==> config.mk <==
export PLATFORM = asap7
export DESIGN_NAME = fifo_read_ctrl_flat
export DESIGN_NICKNAME = d
export VERILOG_FILES = /design/src/rtl/fifo_pkg.sv /design/src/rtl/fifo_read_ctrl_if.sv /design/src/rtl/fifo_out_skid.sv /design/src/rtl/fifo_read_ctrl.sv /design/src/flat_wrapper.sv
export SDC_FILE = /design/constraint.sdc
export NUM_CORES = 1
export LEC_CHECK = 0
export BUFFER_PORTS_ARGS = -buffer_cell BUFx3_ASAP7_75t_R
export CAP_MARGIN = 10
export CORE_MARGIN = 2
export CORE_UTILIZATION = 35
export CORNER = TC
export DETAILED_ROUTE_END_ITERATION = 7
export SYNTH_ARGS = -nofsm -noshare
export SYNTH_HDL_FRONTEND = slang
export SYNTH_SLANG_ARGS = --single-unit
export TNS_END_PERCENT = 10
==> constraint.sdc <==
# times in ps, capacitances in fF
create_clock -name rclk -period 560 [get_ports rclk]
set_input_delay 28 -clock rclk [delete_from_list [all_inputs] [get_ports rclk]]
set_output_delay 28 -clock rclk [all_outputs]
set_load 1 [all_outputs]
==> src/rtl/fifo_pkg.sv <==
// Shared constants, Gray-code helpers and output-buffer state type for the async FIFO.
package fifo_pkg;

  localparam int DEF_ADDR_W = 3;
  localparam int DEF_DATA_W = 8;
  localparam int PTR_W      = DEF_ADDR_W + 1;

  typedef enum logic [1:0] {
    EMPTY = 2'd0,
    ONE   = 2'd1,
    TWO   = 2'd2
  } buf_state_t;

  function automatic logic [PTR_W-1:0] bin2gray(input logic [PTR_W-1:0] bin);
    return bin ^ (bin >> 1);
  endfunction

  // Each binary bit is the XOR of all Gray bits at or above it.
  function automatic logic [PTR_W-1:0] gray2bin(input logic [PTR_W-1:0] gray);
    logic [PTR_W-1:0] bin;
    bin[PTR_W-1] = gray[PTR_W-1];
    for (int i = PTR_W - 2; i >= 0; i--) begin
      bin[i] = bin[i+1] ^ gray[i];
    end
    return bin;
  endfunction

endpackage

==> src/rtl/fifo_read_ctrl_if.sv <==
// RAM read port plus FWFT output stream of the FIFO read side.
interface fifo_read_ctrl_if #(
  parameter int ADDR_W = 3,
  parameter int DATA_W = 8
);

  logic              ren;
  logic [ADDR_W-1:0] raddr;
  logic [DATA_W-1:0] rdata;
  logic [DATA_W-1:0] dout;
  logic              dout_valid;
  logic              rready;

  modport master (
    output ren, raddr, dout, dout_valid,
    input  rdata, rready
  );

  modport slave (
    input  ren, raddr, dout, dout_valid,
    output rdata, rready
  );

endinterface

==> src/rtl/fifo_out_skid.sv <==
// Two-entry FWFT output buffer: dout holds the oldest word, skid catches one in-flight word.
module fifo_out_skid
  import fifo_pkg::*;
#(
  parameter int DATA_W = DEF_DATA_W
) (
  input  logic              rclk,
  input  logic              rrst,
  input  logic              fetch,
  input  logic [DATA_W-1:0] rdata,
  input  logic              rready,
  output logic [DATA_W-1:0] dout,
  output logic              dout_valid,
  output logic              can_issue
);

  buf_state_t        state_reg, state_next;
  logic              fetch_pending_reg;
  logic [DATA_W-1:0] dout_reg, dout_next;
  logic [DATA_W-1:0] skid_reg, skid_next;
  logic [1:0]        held;
  logic [2:0]        occupancy;
  logic              pop;
  logic              arrive;

  assign dout_valid = (state_reg != EMPTY);
  assign dout       = dout_reg;
  assign pop        = dout_valid & rready;
  assign arrive     = fetch_pending_reg;

  // Words held plus the one already requested from RAM, less the one leaving now.
  assign occupancy = {1'b0, held} + {2'b00, fetch_pending_reg} - {2'b00, pop};
  assign can_issue = (occupancy < 3'd2);

  always_ff @(posedge rclk) begin
    if (rrst) begin
      state_reg         <= EMPTY;
      fetch_pending_reg <= 1'b0;
      dout_reg          <= '0;
      skid_reg          <= '0;
    end else begin
      state_reg         <= state_next;
      fetch_pending_reg <= fetch;
      dout_reg          <= dout_next;
      skid_reg          <= skid_next;
    end
  end

  always_comb begin
    state_next = state_reg;
    dout_next  = dout_reg;
    skid_next  = skid_reg;
    held       = 2'd0;
    case (state_reg)
      EMPTY: begin
        held = 2'd0;
        if (arrive) begin
          dout_next  = rdata;
          state_next = ONE;
        end
      end
      ONE: begin
        held = 2'd1;
        if (arrive && pop) begin
          dout_next = rdata;
        end else if (arrive) begin
          skid_next  = rdata;
          state_next = TWO;
        end else if (pop) begin
          state_next = EMPTY;
        end
      end
      TWO: begin
        held = 2'd2;
        if (pop) begin
          dout_next  = skid_reg;
          state_next = ONE;
        end
      end
      default: state_next = EMPTY;
    endcase
  end

endmodule

==> src/rtl/fifo_read_ctrl.sv <==
// Read-domain pointer controller of the async FIFO with FWFT output stage.
module fifo_read_ctrl
  import fifo_pkg::*;
#(
  parameter int ADDR_W        = DEF_ADDR_W,
  parameter int DATA_W        = DEF_DATA_W,
  parameter int AEMPTY_THRESH = 1
) (
  input  logic              rclk,
  input  logic              rrst,
  input  logic [ADDR_W:0]   wptr_gray_sync,
  output logic [ADDR_W:0]   rptr_gray,
  output logic              rempty,
  output logic [ADDR_W:0]   rlevel,
  output logic              ralmost_empty,
  fifo_read_ctrl_if.master  bus
);

  logic [ADDR_W:0] rptr_bin_reg, rptr_bin_next;
  logic [ADDR_W:0] rptr_gray_reg;
  logic [ADDR_W:0] rlevel_reg, rlevel_next;
  logic            ralmost_empty_reg;
  logic            can_issue;
  logic            ren;

  assign rempty = (rptr_gray_reg == wptr_gray_sync);
  assign ren    = ~rempty & ~rrst & can_issue;

  assign rptr_bin_next = rptr_bin_reg + {{ADDR_W{1'b0}}, ren};
  assign rlevel_next   = gray2bin(wptr_gray_sync) - rptr_bin_next;

  assign bus.ren       = ren;
  assign bus.raddr     = rptr_bin_reg[ADDR_W-1:0];
  assign rptr_gray     = rptr_gray_reg;
  assign rlevel        = rlevel_reg;
  assign ralmost_empty = ralmost_empty_reg;

  // Gray pointer is built from the next binary value so it never lags rptr_bin.
  always_ff @(posedge rclk) begin
    if (rrst) begin
      rptr_bin_reg      <= '0;
      rptr_gray_reg     <= '0;
      rlevel_reg        <= '0;
      ralmost_empty_reg <= 1'b1;
    end else begin
      rptr_bin_reg      <= rptr_bin_next;
      rptr_gray_reg     <= bin2gray(rptr_bin_next);
      rlevel_reg        <= rlevel_next;
      ralmost_empty_reg <= (rlevel_next <= (ADDR_W+1)'(AEMPTY_THRESH));
    end
  end

  fifo_out_skid #(
    .DATA_W (DATA_W)
  ) u_out_skid (
    .rclk       (rclk),
    .rrst       (rrst),
    .fetch      (ren),
    .rdata      (bus.rdata),
    .rready     (bus.rready),
    .dout       (bus.dout),
    .dout_valid (bus.dout_valid),
    .can_issue  (can_issue)
  );

endmodule

==> src/flat_wrapper.sv <==
// flat-port wrapper written by rule: the top's interface ports become plain ports
module fifo_read_ctrl_flat import fifo_pkg::*;
#(
  parameter int ADDR_W        = DEF_ADDR_W,
  parameter int DATA_W        = DEF_DATA_W,
  parameter int AEMPTY_THRESH = 1
)
  (rclk, rrst, wptr_gray_sync, rptr_gray, rempty, rlevel, ralmost_empty, bus_ren, bus_raddr, bus_dout, bus_dout_valid, bus_rdata, bus_rready);
  fifo_read_ctrl_if #(.ADDR_W(ADDR_W), .DATA_W(DATA_W)) bus_i ();
  input  logic rclk;
  input  logic rrst;
  input  logic [ADDR_W:0] wptr_gray_sync;
  output logic [ADDR_W:0] rptr_gray;
  output logic rempty;
  output logic [ADDR_W:0] rlevel;
  output logic ralmost_empty;
  output wire logic [$bits(bus_i.ren)-1:0] bus_ren;
  output wire logic [$bits(bus_i.raddr)-1:0] bus_raddr;
  output wire logic [$bits(bus_i.dout)-1:0] bus_dout;
  output wire logic [$bits(bus_i.dout_valid)-1:0] bus_dout_valid;
  input wire logic [$bits(bus_i.rdata)-1:0] bus_rdata;
  input wire logic [$bits(bus_i.rready)-1:0] bus_rready;
  assign bus_ren = bus_i.ren;
  assign bus_raddr = bus_i.raddr;
  assign bus_dout = bus_i.dout;
  assign bus_dout_valid = bus_i.dout_valid;
  assign bus_i.rdata = bus_rdata;
  assign bus_i.rready = bus_rready;
  fifo_read_ctrl #(.ADDR_W(ADDR_W), .DATA_W(DATA_W), .AEMPTY_THRESH(AEMPTY_THRESH)) u_core (.rclk(rclk), .rrst(rrst), .wptr_gray_sync(wptr_gray_sync), .rptr_gray(rptr_gray), .rempty(rempty), .rlevel(rlevel), .ralmost_empty(ralmost_empty), .bus(bus_i));
endmodule
Yosys cells after proc, flatten, opt, wreduce, memory -nomap -nowiden
Cells that the tools add are included.
- $add $sub $neg: 4
- magnitude comparators: 2
- eq/ne operators: 8
- muxes and demuxes: 11
- bitwise operators: 10
- reduce and logical (&&, ||, !) cells: 7
- operator list (cell ; number):
    $mux W8 ; 3
    $pmux W8 S3 ; 1
    $mux W2 ; 5
    $ne A2 B2 Y1 const B ; 4
    $reduce_and A4 Y1 ; 2
    $pmux W2 S3 ; 1
    $add A4 B1 Y4 ; 1
    $eq A4 B4 Y1 ; 1
    $le A4 B1 Y1 const B ; 1
    $pmux W2 S2 ; 1
    $sub A4 B4 Y4 ; 1
    $xor A4 B3 Y4 ; 1
    $add A2 B1 Y3 ; 1
    $and A1 B1 Y1 ; 3
    $lt A3 B2 Y1 const B ; 1
    $ne A3 B3 Y1 const B ; 1
    $not A1 Y1 ; 3
    $reduce_and A3 Y1 ; 1
    $reduce_bool A3 Y1 ; 1
    $sub A3 B1 Y3 ; 1
    $xor A1 B1 Y1 ; 3
    $eq A2 B1 Y1 const B ; 1
    $eq A2 B2 Y1 const B ; 1
    $logic_not A2 Y1 ; 1
    other kinds (2) ; 2
- flip-flop bits (word level): 32
- bits of input ports: 15
- output and inout port bits: 23
- logic and storage cells: 50

Logic depth before layout (Yosys ltp)
Gate-level depths: netlist (run 1).
- depth after elaboration: 9
- depth in mapped cells: 13
- gate-level depth less buffers: 11

Hierarchy
A second synthesis (run 1) with hierarchy kept.
- cell total of the unflattened synthesis: 183
- area, all modules: 24.159 µm²
- modules (own cells, without submodules) (module ; instances ; cells each ; area an instance (µm²) ; sequential area each (µm²)):
    fifo_out_skid ; 1 ; 110 ; 14.580 ; 5.540
    fifo_read_ctrl ; 1 ; 73 ; 9.579 ; 3.499

Least setup slack after synthesis (run 1)
No wires, ideal clock.
- path type: register -> register
- from: reg u_core.u_out_skid.state_reg[1]
- to: reg u_core.ralmost_empty_reg, in the netlist u_core.ralmost_empty
- setup time: 19.3 ps
- arrival time: 437.5 ps
- data required time: 540.7 ps
- setup slack: 103.2 ps
- cell stages (with the launch flop): 13
- path buffers: 2
- period minus slack after synthesis: 456.8 ps
- cell sequence: DFFHQNx1 > INVx2 > OR4x1 > BUFx6f > AND5x1 > BUFx3 > AO21x1 > AND3x1 > FAx1 > FAx1 > AND3x1 > OA21x2 > AO211x2
- longest elaborated chain between the ends: 9
- elaborated cells on any way between the ends: 12
- classes of those cells: add/sub: 4; order compare: 2; eq/ne: 2; mux: 1; bitwise: 2; reduce/logical: 1
- RTL lines (what ; line ; text):
    from (decl) ; fifo_out_skid.sv:17 ; buf_state_t state_reg, state_next;
    from (signal assigned) ; fifo_out_skid.sv:42 ; state_reg <= state_next;
    $eq A2 B2 Y1 / $eq A2 B1 Y1 (equally long branches) ; fifo_out_skid.sv:54 ; case (state_reg)
    $pmux W2 S2 ; fifo_out_skid.sv:54 ;
    $add A2 B1 Y3 ; fifo_out_skid.sv:32 ; assign occupancy = {1'b0, held} + {2'b00, fetch_pending_reg} - {2'b00, pop};
    $sub A3 B1 Y3 * ; fifo_out_skid.sv:32 ;
    $lt A3 B2 Y1 * ; fifo_out_skid.sv:33 ; assign can_issue = (occupancy < 3'd2);
    $and A1 B1 Y1 * ; fifo_read_ctrl.sv:27 ; assign ren = ~rempty & ~rrst & can_issue;
    $add A4 B1 Y4 * ; fifo_read_ctrl.sv:29 ; assign rptr_bin_next = rptr_bin_reg + {{ADDR_W{1'b0}}, ren};
    $sub A4 B4 Y4 * ; fifo_read_ctrl.sv:30 ; assign rlevel_next = gray2bin(wptr_gray_sync) - rptr_bin_next;
    $le A4 B1 Y1 * ; fifo_read_ctrl.sv:49 ; ralmost_empty_reg <= (rlevel_next <= (ADDR_W+1)'(AEMPTY_THRESH));
    to (signal assigned) ; fifo_read_ctrl.sv:49 ;
    to (decl) ; fifo_read_ctrl.sv:22 ; logic ralmost_empty_reg;
Every way passes the cells marked *; elsewhere a longest branch is shown, timed or not.
A chain may end at the register's enable or synchronous reset.

Worst setup path in the final report (run 1)
- from: reg u_core.u_out_skid.state_reg[0]
- to: reg u_core.ralmost_empty_reg, in the netlist u_core.ralmost_empty
- longest elaborated chain between the ends: 9
- elaborated cells on any way between the ends: 12
- classes of those cells: add/sub: 4; order compare: 2; eq/ne: 2; mux: 1; bitwise: 2; reduce/logical: 1
- RTL lines (what ; line ; text):
    $eq A2 B2 Y1 / $eq A2 B1 Y1 (equally long branches) ; fifo_out_skid.sv:54 ;
    $pmux W2 S2 ; fifo_out_skid.sv:54 ;
    $add A2 B1 Y3 ; fifo_out_skid.sv:32 ;
    $sub A3 B1 Y3 * ; fifo_out_skid.sv:32 ;
    $lt A3 B2 Y1 * ; fifo_out_skid.sv:33 ;
    $and A1 B1 Y1 * ; fifo_read_ctrl.sv:27 ;
    $add A4 B1 Y4 * ; fifo_read_ctrl.sv:29 ;
    via u_core.rptr_bin_next[1] ; fifo_read_ctrl.sv:19 ; logic [ADDR_W:0] rptr_bin_reg, rptr_bin_next;
    $sub A4 B4 Y4 * ; fifo_read_ctrl.sv:30 ;
    $le A4 B1 Y1 * ; fifo_read_ctrl.sv:49 ;
The timed path passes the listed nets; every way through them passes the cells marked *.

==> impl_results.md, run 1 <==
- Fin util: 0.449
- Die width: 12.5 um
- Drt wl/cell: 1.55 um
- Library cells used by synthesis: 28
- Ys Warns: 1
- Cell Area, Synth: 25.5 um2
- Startpoint of the worst hold path: rrst
- Leakage power: 29.6 nW
- Reg2reg path depth: 10
- Register area share after synthesis: 0.354
- Global route overflow: 0
- Diodes inserted: 0
- Vias in the first global route: 1713
- Total number of vias: 1868
- Final Hold Violating Endpoints: 0
- Final #Nets: 265
- WHS: 9.85 ps
- Core area: 71.0 um2
- Final Power: 206 uW
- Num CTS Buffers: 5
- Flop2flop setup slack: 92 ps
- Area growth, synth to finish: 25.0%
- FF-to-FF End: u_core.ralmost_empty$_SDFF_PP1_
- Clock power frac: 0.372
- Rows: 31
- Slew @ Worst Pin: 131 ps
- Final clock skew: 4.79 ps
- Clk sinks: 31
- Slew HR: 0.589
- Max cap viols: 0
- CP Data Arrival Time: 509 ps
- Fin crit period: 468 ps
- Total internal power: 154 uW
- CP Capture Type: flop
- Worst endpoint required time: 600 ps
- First-pass GRT wire length: 797 um
- Iter 0 DRT Violations: 84
- Final setup viols: 0
- Largest net degree at the start of global routing: 32
- RSZ-0062 raised after global routing: false
- Final period util: 0.836
- Placed cells: 294
- Status: complete, no violations
- Part of the power in registers: 0.385
- Layout cell share with drive strength beyond 1: 0.462
- # IOs: 38
- Sw Share: 0.251
- Post-DP HPWL: 354 um
- Post-route ant nets: 0
- Most frequent cells in the layout: 42 x BUFx3, 31 x DFFHQNx1, 27 x INVx1, 20 x OA211x2, 18 x NAND2x1
- DR pass1 iterations: 3
- Starting Density: 0.359
- Post-synthesis cell count: 203
- Most common cell after layout, fill and taps aside: BUFx3
- IO buf count: 37
- Hold Crit Depth: 3
- Tot GR Track Use: 0.0390
- TNS Setup: 0 ps
- Slew Viols, Final: 0
- Reg2reg start: u_core.u_out_skid.state_reg[0]$_SDFFE_PP0P_
- CP Max Fanout: 8
- Pwr dens: 6450 mW/mm2
- Fmax: 2130 MHz
- Post-route setup slack: 91.6 ps
- H-tree depth: 2
- Final non-filler cell total: 311
- CP startpoint kind: flop
- Clock Path Buffers: 2
- Gate power share: 0.244
- Peak VDD IR: 1.76 mV
- Dpl cell area: 29.8 um2
- DRC: 0
- Critical path class: reg -> reg
- Die H: 12.5 um
- Die footprint: 157 um2
- Skew-Pair Late Insertion Delay: 52 ps
- Post-synth net total: 220
- FF+latch count, synth: 31
- Hold EP: u_core.rlevel[2]$_SDFF_PP0_
- Psw: 51.7 uW
- Final instance area: 31.9 um2
- CTS clk-pin slew, worst paths: 31 ps
- Vias per inst: 6.01
- Final wirelength: 482 um
- Syn Area/Cell: 0.126 um2
- Pre-CTS WS: 97.2 ps
- GPL Wtd Cong: 0.548
- TritonCTS clock tree: built
- Min-Delay Path Class: in -> reg
- Root Driver: BUFx2
[worst max path at each step]
stage / from / depth (start not counted) / end / slack [ps]
floorplan: u_core.u_out_skid.state_reg[1]$_SDFFE_PP0P_ / 12 / u_core.ralmost_empty$_SDFF_PP1_ / 103
global placement: u_core.u_out_skid.state_reg[0]$_SDFFE_PP0P_ / 10 / u_core.ralmost_empty$_SDFF_PP1_ / 104
detailed placement: u_core.u_out_skid.state_reg[0]$_SDFFE_PP0P_ / 10 / u_core.ralmost_empty$_SDFF_PP1_ / 97
CTS: u_core.u_out_skid.state_reg[0]$_SDFFE_PP0P_ / 10 / u_core.ralmost_empty$_SDFF_PP1_ / 95
global route: u_core.u_out_skid.state_reg[0]$_SDFFE_PP0P_ / 10 / u_core.ralmost_empty$_SDFF_PP1_ / 75
finish: u_core.u_out_skid.state_reg[0]$_SDFFE_PP0P_ / 10 / u_core.ralmost_empty$_SDFF_PP1_ / 92
[layer usage]
layer,routed length (um),share of wire,vias up,GRT usage
M4,43,0.089,29,0.0171
M7,0,0,-,0
M1,-,-,775,-
M2,192,0.40,965,0.0876
M5,31,0.064,0,0.0191
M3,214,0.44,99,0.0685
M6,0,0,0,0
[synthesized netlist by cell type, drive strengths merged]
library cell  count  area [um2]
OAI21             1       0.117
AO22              1       0.131
DFFHQN           31        9.04
OA211            20        2.33
AO211             1       0.233
AND5              3       0.350
AND3             13        1.14
BUF              13        1.20
XOR2              2       0.321
AO31              1       0.233
NOR2             13        1.20
AO32              1       0.117
AO21              5       0.437
AND4              5       0.510
NAND2            18        1.57
OR4               7       0.714
OA21             12        1.22
XNOR2             9        1.44
INV              29        1.30
OR5               1       0.117
OR3               7       0.612
FA                2       0.408
AND2              8       0.758
[cell type report]
type,instances,area (um2)
repair buffers,51,4.33
inverters,29,1.30
well taps,62,1.81
multi-input cells,130,14.0
fillers,386,39.1
flip-flops and latches,31,9.04
clock buffers,8,1.44
[timing repair]
item | in CTS | in global routing
hold buffers | 4 | 5
gates resized for setup | 0 | 0
hold endpoints to repair | 5 | 5
setup buffers | 0 | 0
[cells by family after synthesis]
group / Yosys count / synth area share
xor gates and xnor gates: 11 / 0.0692
DFF: 31 / 0.354
adders and majority gates: 2 / 0.0160
and+or+nand+nor: 75 / 0.273
AOI/OAI and AO/OA: 42 / 0.189
buffers and inverters: 42 / 0.0978
[worst max-delay path, stage by stage (launching register included)]
cell and delay (ps):
DFFHQNx1 87, NOR2x2 26, AND3x1 24, OR5x1 51, OR3x1 42, XNOR2x2 34
FAx1 29, FAx1 80, AND3x1 38, OA21x2 22, AO211x2 23
[power groups by stage]
stage / registers (mW) / logic [mW] / clock network [mW]
2_1_floorplan: 0.0806 / 0.0384 / 0
3_5_place_dp: 0.0821 / 0.0494 / 0
3_3_place_gp: 0.0821 / 0.0495 / 0
5_1_grt: 0.0796 / 0.0532 / 0.0798
4_1_cts: 0.0792 / 0.0501 / 0.0775
6_report: 0.0791 / 0.0502 / 0.0765
Power figures use the tool's default switching activity.
==> run 2, diff against run 1 <==
--- a/config.mk
+++ b/config.mk
@@ -5,6 +5,7 @@
 export SDC_FILE = /design/constraint.sdc
 export NUM_CORES = 1
 export LEC_CHECK = 0
+export ABC_AREA = 1
 export BUFFER_PORTS_ARGS = -buffer_cell BUFx3_ASAP7_75t_R
 export CAP_MARGIN = 10
 export CORE_MARGIN = 2
==> constraint.sdc (replaced) <==
# times in ps, capacitances in fF
create_clock -name rclk -period 430 [get_ports rclk]
set_input_delay 21.5 -clock rclk [delete_from_list [all_inputs] [get_ports rclk]]
set_output_delay 21.5 -clock rclk [all_outputs]
set_load 1 [all_outputs]
==> impl_results.md, run 2 <==
- Clock Path Buffers: 2
- CP Max Fanout: 5
- Most frequent cell after synthesis: DFFHQNx1
- Fin crit period: 399 ps
- Drt wl/cell: 1.48 um
- Ys Warns: 1
- Multi-input logic area: 13.3 um2
- Tot GR Track Use: 0.0383
- Syn Area/Cell: 0.128 um2
- Post-synthesis cell count: 189
- Sw Share: 0.304
- Largest net degree at the start of global routing: 18
- Most common cell after layout, fill and taps aside: BUFx3
- Rows: 30
- Final Hold Violating Endpoints: 0
- DR pass1 iterations: 2
- Root Driver: BUFx2
- Area contributors post-synth: DFFHQNx1 37%, AOI21x1 6.8%, NOR2x1 6.5%
- WHS: 4.89 ps
- Iter 0 DRT Violations: 15
- Part of the power in registers: 0.445
- Die width: 12.3 um
- Min-Delay Path Class: in -> reg
- Most frequent cells in the layout: 41 x BUFx3, 31 x DFFHQNx1, 24 x INVx1, 18 x NOR2x1, 17 x AO21x1
- Area growth, synth to finish: 23.8%
- Vias in the first global route: 1540
- Gate power share: 0.329
- Hold Buf Count CTS: 1
- Psw: 72.5 uW
- Starting Density: 0.364
- Peak VDD IR: 1.22 mV
- GPL Wtd Cong: 0.548
- Top Metal Used: M5
- Total number of vias: 1549
- CP Data Arrival Time: 436 ps
- TritonCTS clock tree: built
- DRC: 0
- FF+latch count, synth: 31
- Clock power frac: 0.227
- Ys flop type: DFFHQNx1
- Fillers: 366
- Critical path class: reg -> reg
- Library cells used by synthesis: 25
- Routed M4 length: 28 um
- Ys async rst share: 0
- CP Capture Type: flop
- Post-route setup slack: 30.8 ps
- Global route overflow: 0
- Core area: 66.5 um2
- Post-synth top area cell: DFFHQNx1
- Register Area: 9.04 um2
- Setup bufs post-CTS: 0
- First-pass GRT wire length: 739 um
- Pwr dens: 7960 mW/mm2
- Diodes inserted: 0
- Pre-CTS WS: 31.6 ps
- Vias per inst: 5.27
- Slew Viols, Final: 0
- Skew-Pair Late Insertion Delay: 50 ps
- Total internal power: 166 uW
- Post-synth net total: 206
- Status: complete, no violations
- TNS Setup: 0 ps
- Die footprint: 152 um2
- Leakage power: 25.8 nW
- H-tree depth: 2
- IO buf count: 37
- RSZ-0062 raised after global routing: false
- M3 WL: 201 um
- Post-DP HPWL: 350 um
- Layout cell share with drive strength beyond 1: 0.432
- Slew HR: 0.668
- Worst endpoint required time: 467 ps
- # IOs: 38
- Final wirelength: 435 um
- Post-route ant nets: 0
- Final clock skew: 3.92 ps
- Clk sinks: 31
- Post-CTS Resized: 0
- Num CTS Buffers: 5
- CP startpoint kind: flop
- CTS clk-pin slew, worst paths: 29 ps
- Share of the synthesized area in the top cell type: 0.374
- Flop2flop setup slack: 31 ps
- Max cap viols: 0
- Register area share after synthesis: 0.374
- Final setup viols: 0
- Detailed-routing wirelength on M2: 171 um
- Top cells by count, synth: 31 x DFFHQNx1, 24 x INVx1, 18 x NOR2x1
- Cell Area, Synth: 24.2 um2
- Final period util: 0.928
- Final #Nets: 250
- Die H: 12.3 um
- Fmax: 2500 MHz
- Slew @ Worst Pin: 106 ps
==> run 2: final timing paths <==
check                                              start                                          to  depth (start not counted)
min reg2reg       u_core.u_out_skid.dout[4]$_SDFFE_PP0P_      u_core.u_out_skid.dout[4]$_SDFFE_PP0P_                          2
min                                         bus_rdata[0]  u_core.u_out_skid.skid_reg[0]$_SDFFE_PP0P_                          3
max          u_core.u_out_skid.state_reg[1]$_SDFFE_PP0P_             u_core.ralmost_empty$_SDFF_PP1_                         15
max reg2reg  u_core.u_out_skid.state_reg[1]$_SDFFE_PP0P_             u_core.ralmost_empty$_SDFF_PP1_                         15
==> run 2: through the flow <==
stage	instance area, um2	cells	total power [mW]	util
finish	29.9	294	0.238	0.450
global placement	29.1	285	0.189	0.438
detailed placement	29.1	285	0.189	0.438
global route	29.9	294	0.249	0.450
floorplan	24.2	189	0.165	-
CTS	29.9	294	0.241	0.450
==> run 2: kinds of logic after synthesis <==
group | Yosys count | synth area share
DFF | 31 | 0.374
and+or+nand+nor | 65 | 0.277
AOI/OAI and AO/OA | 46 | 0.194
buffers and inverters | 36 | 0.0772
adders and majority gates | 2 | 0.0169
xor gates and xnor gates | 9 | 0.0609
==> run 2: worst max-delay path: stages, from the launching register on <==
cell and delay, ps:
DFFHQNx1 66, INVx2 23, NOR2x1 18, AOI21x1 17, OAI21x1 20, NOR2x2 25, NAND2x2 19, INVx4 14
NOR2x2 13, INVx1 13, NOR2x1 13, FAx1 29, FAx1 54, NOR2x1 20, AO21x1 27, AOI21x1 13
==> run 2: routing by layer <==
| metal | up-vias | GRT usage |
|---|---|---|
| M1 | 666 | - |
| M2 | 790 | 0.0798 |
| M3 | 61 | 0.0731 |
| M4 | 32 | 0.0156 |
| M5 | 0 | 0.0192 |
| M6 | 0 | 0 |
| M7 | - | 0 |
==> run 2: layout make-up <==
class,count,share of cell area
sequential,31,0.302
clock buffer,8,0.0239
multi-input combinational,122,0.443
inverter,31,0.0502
tap,60,0.0585
timing repair buffer,42,0.122
==> run 2: power by group through the flow <==
stage	Clock (mW)	Combinational [mW]	Sequential, mW
floorplan	0	0.0558	0.110
global placement	0	0.0794	0.110
detailed placement	0	0.0795	0.110
CTS	0.0556	0.0799	0.106
global route	0.0586	0.0839	0.106
finish	0.0541	0.0783	0.106
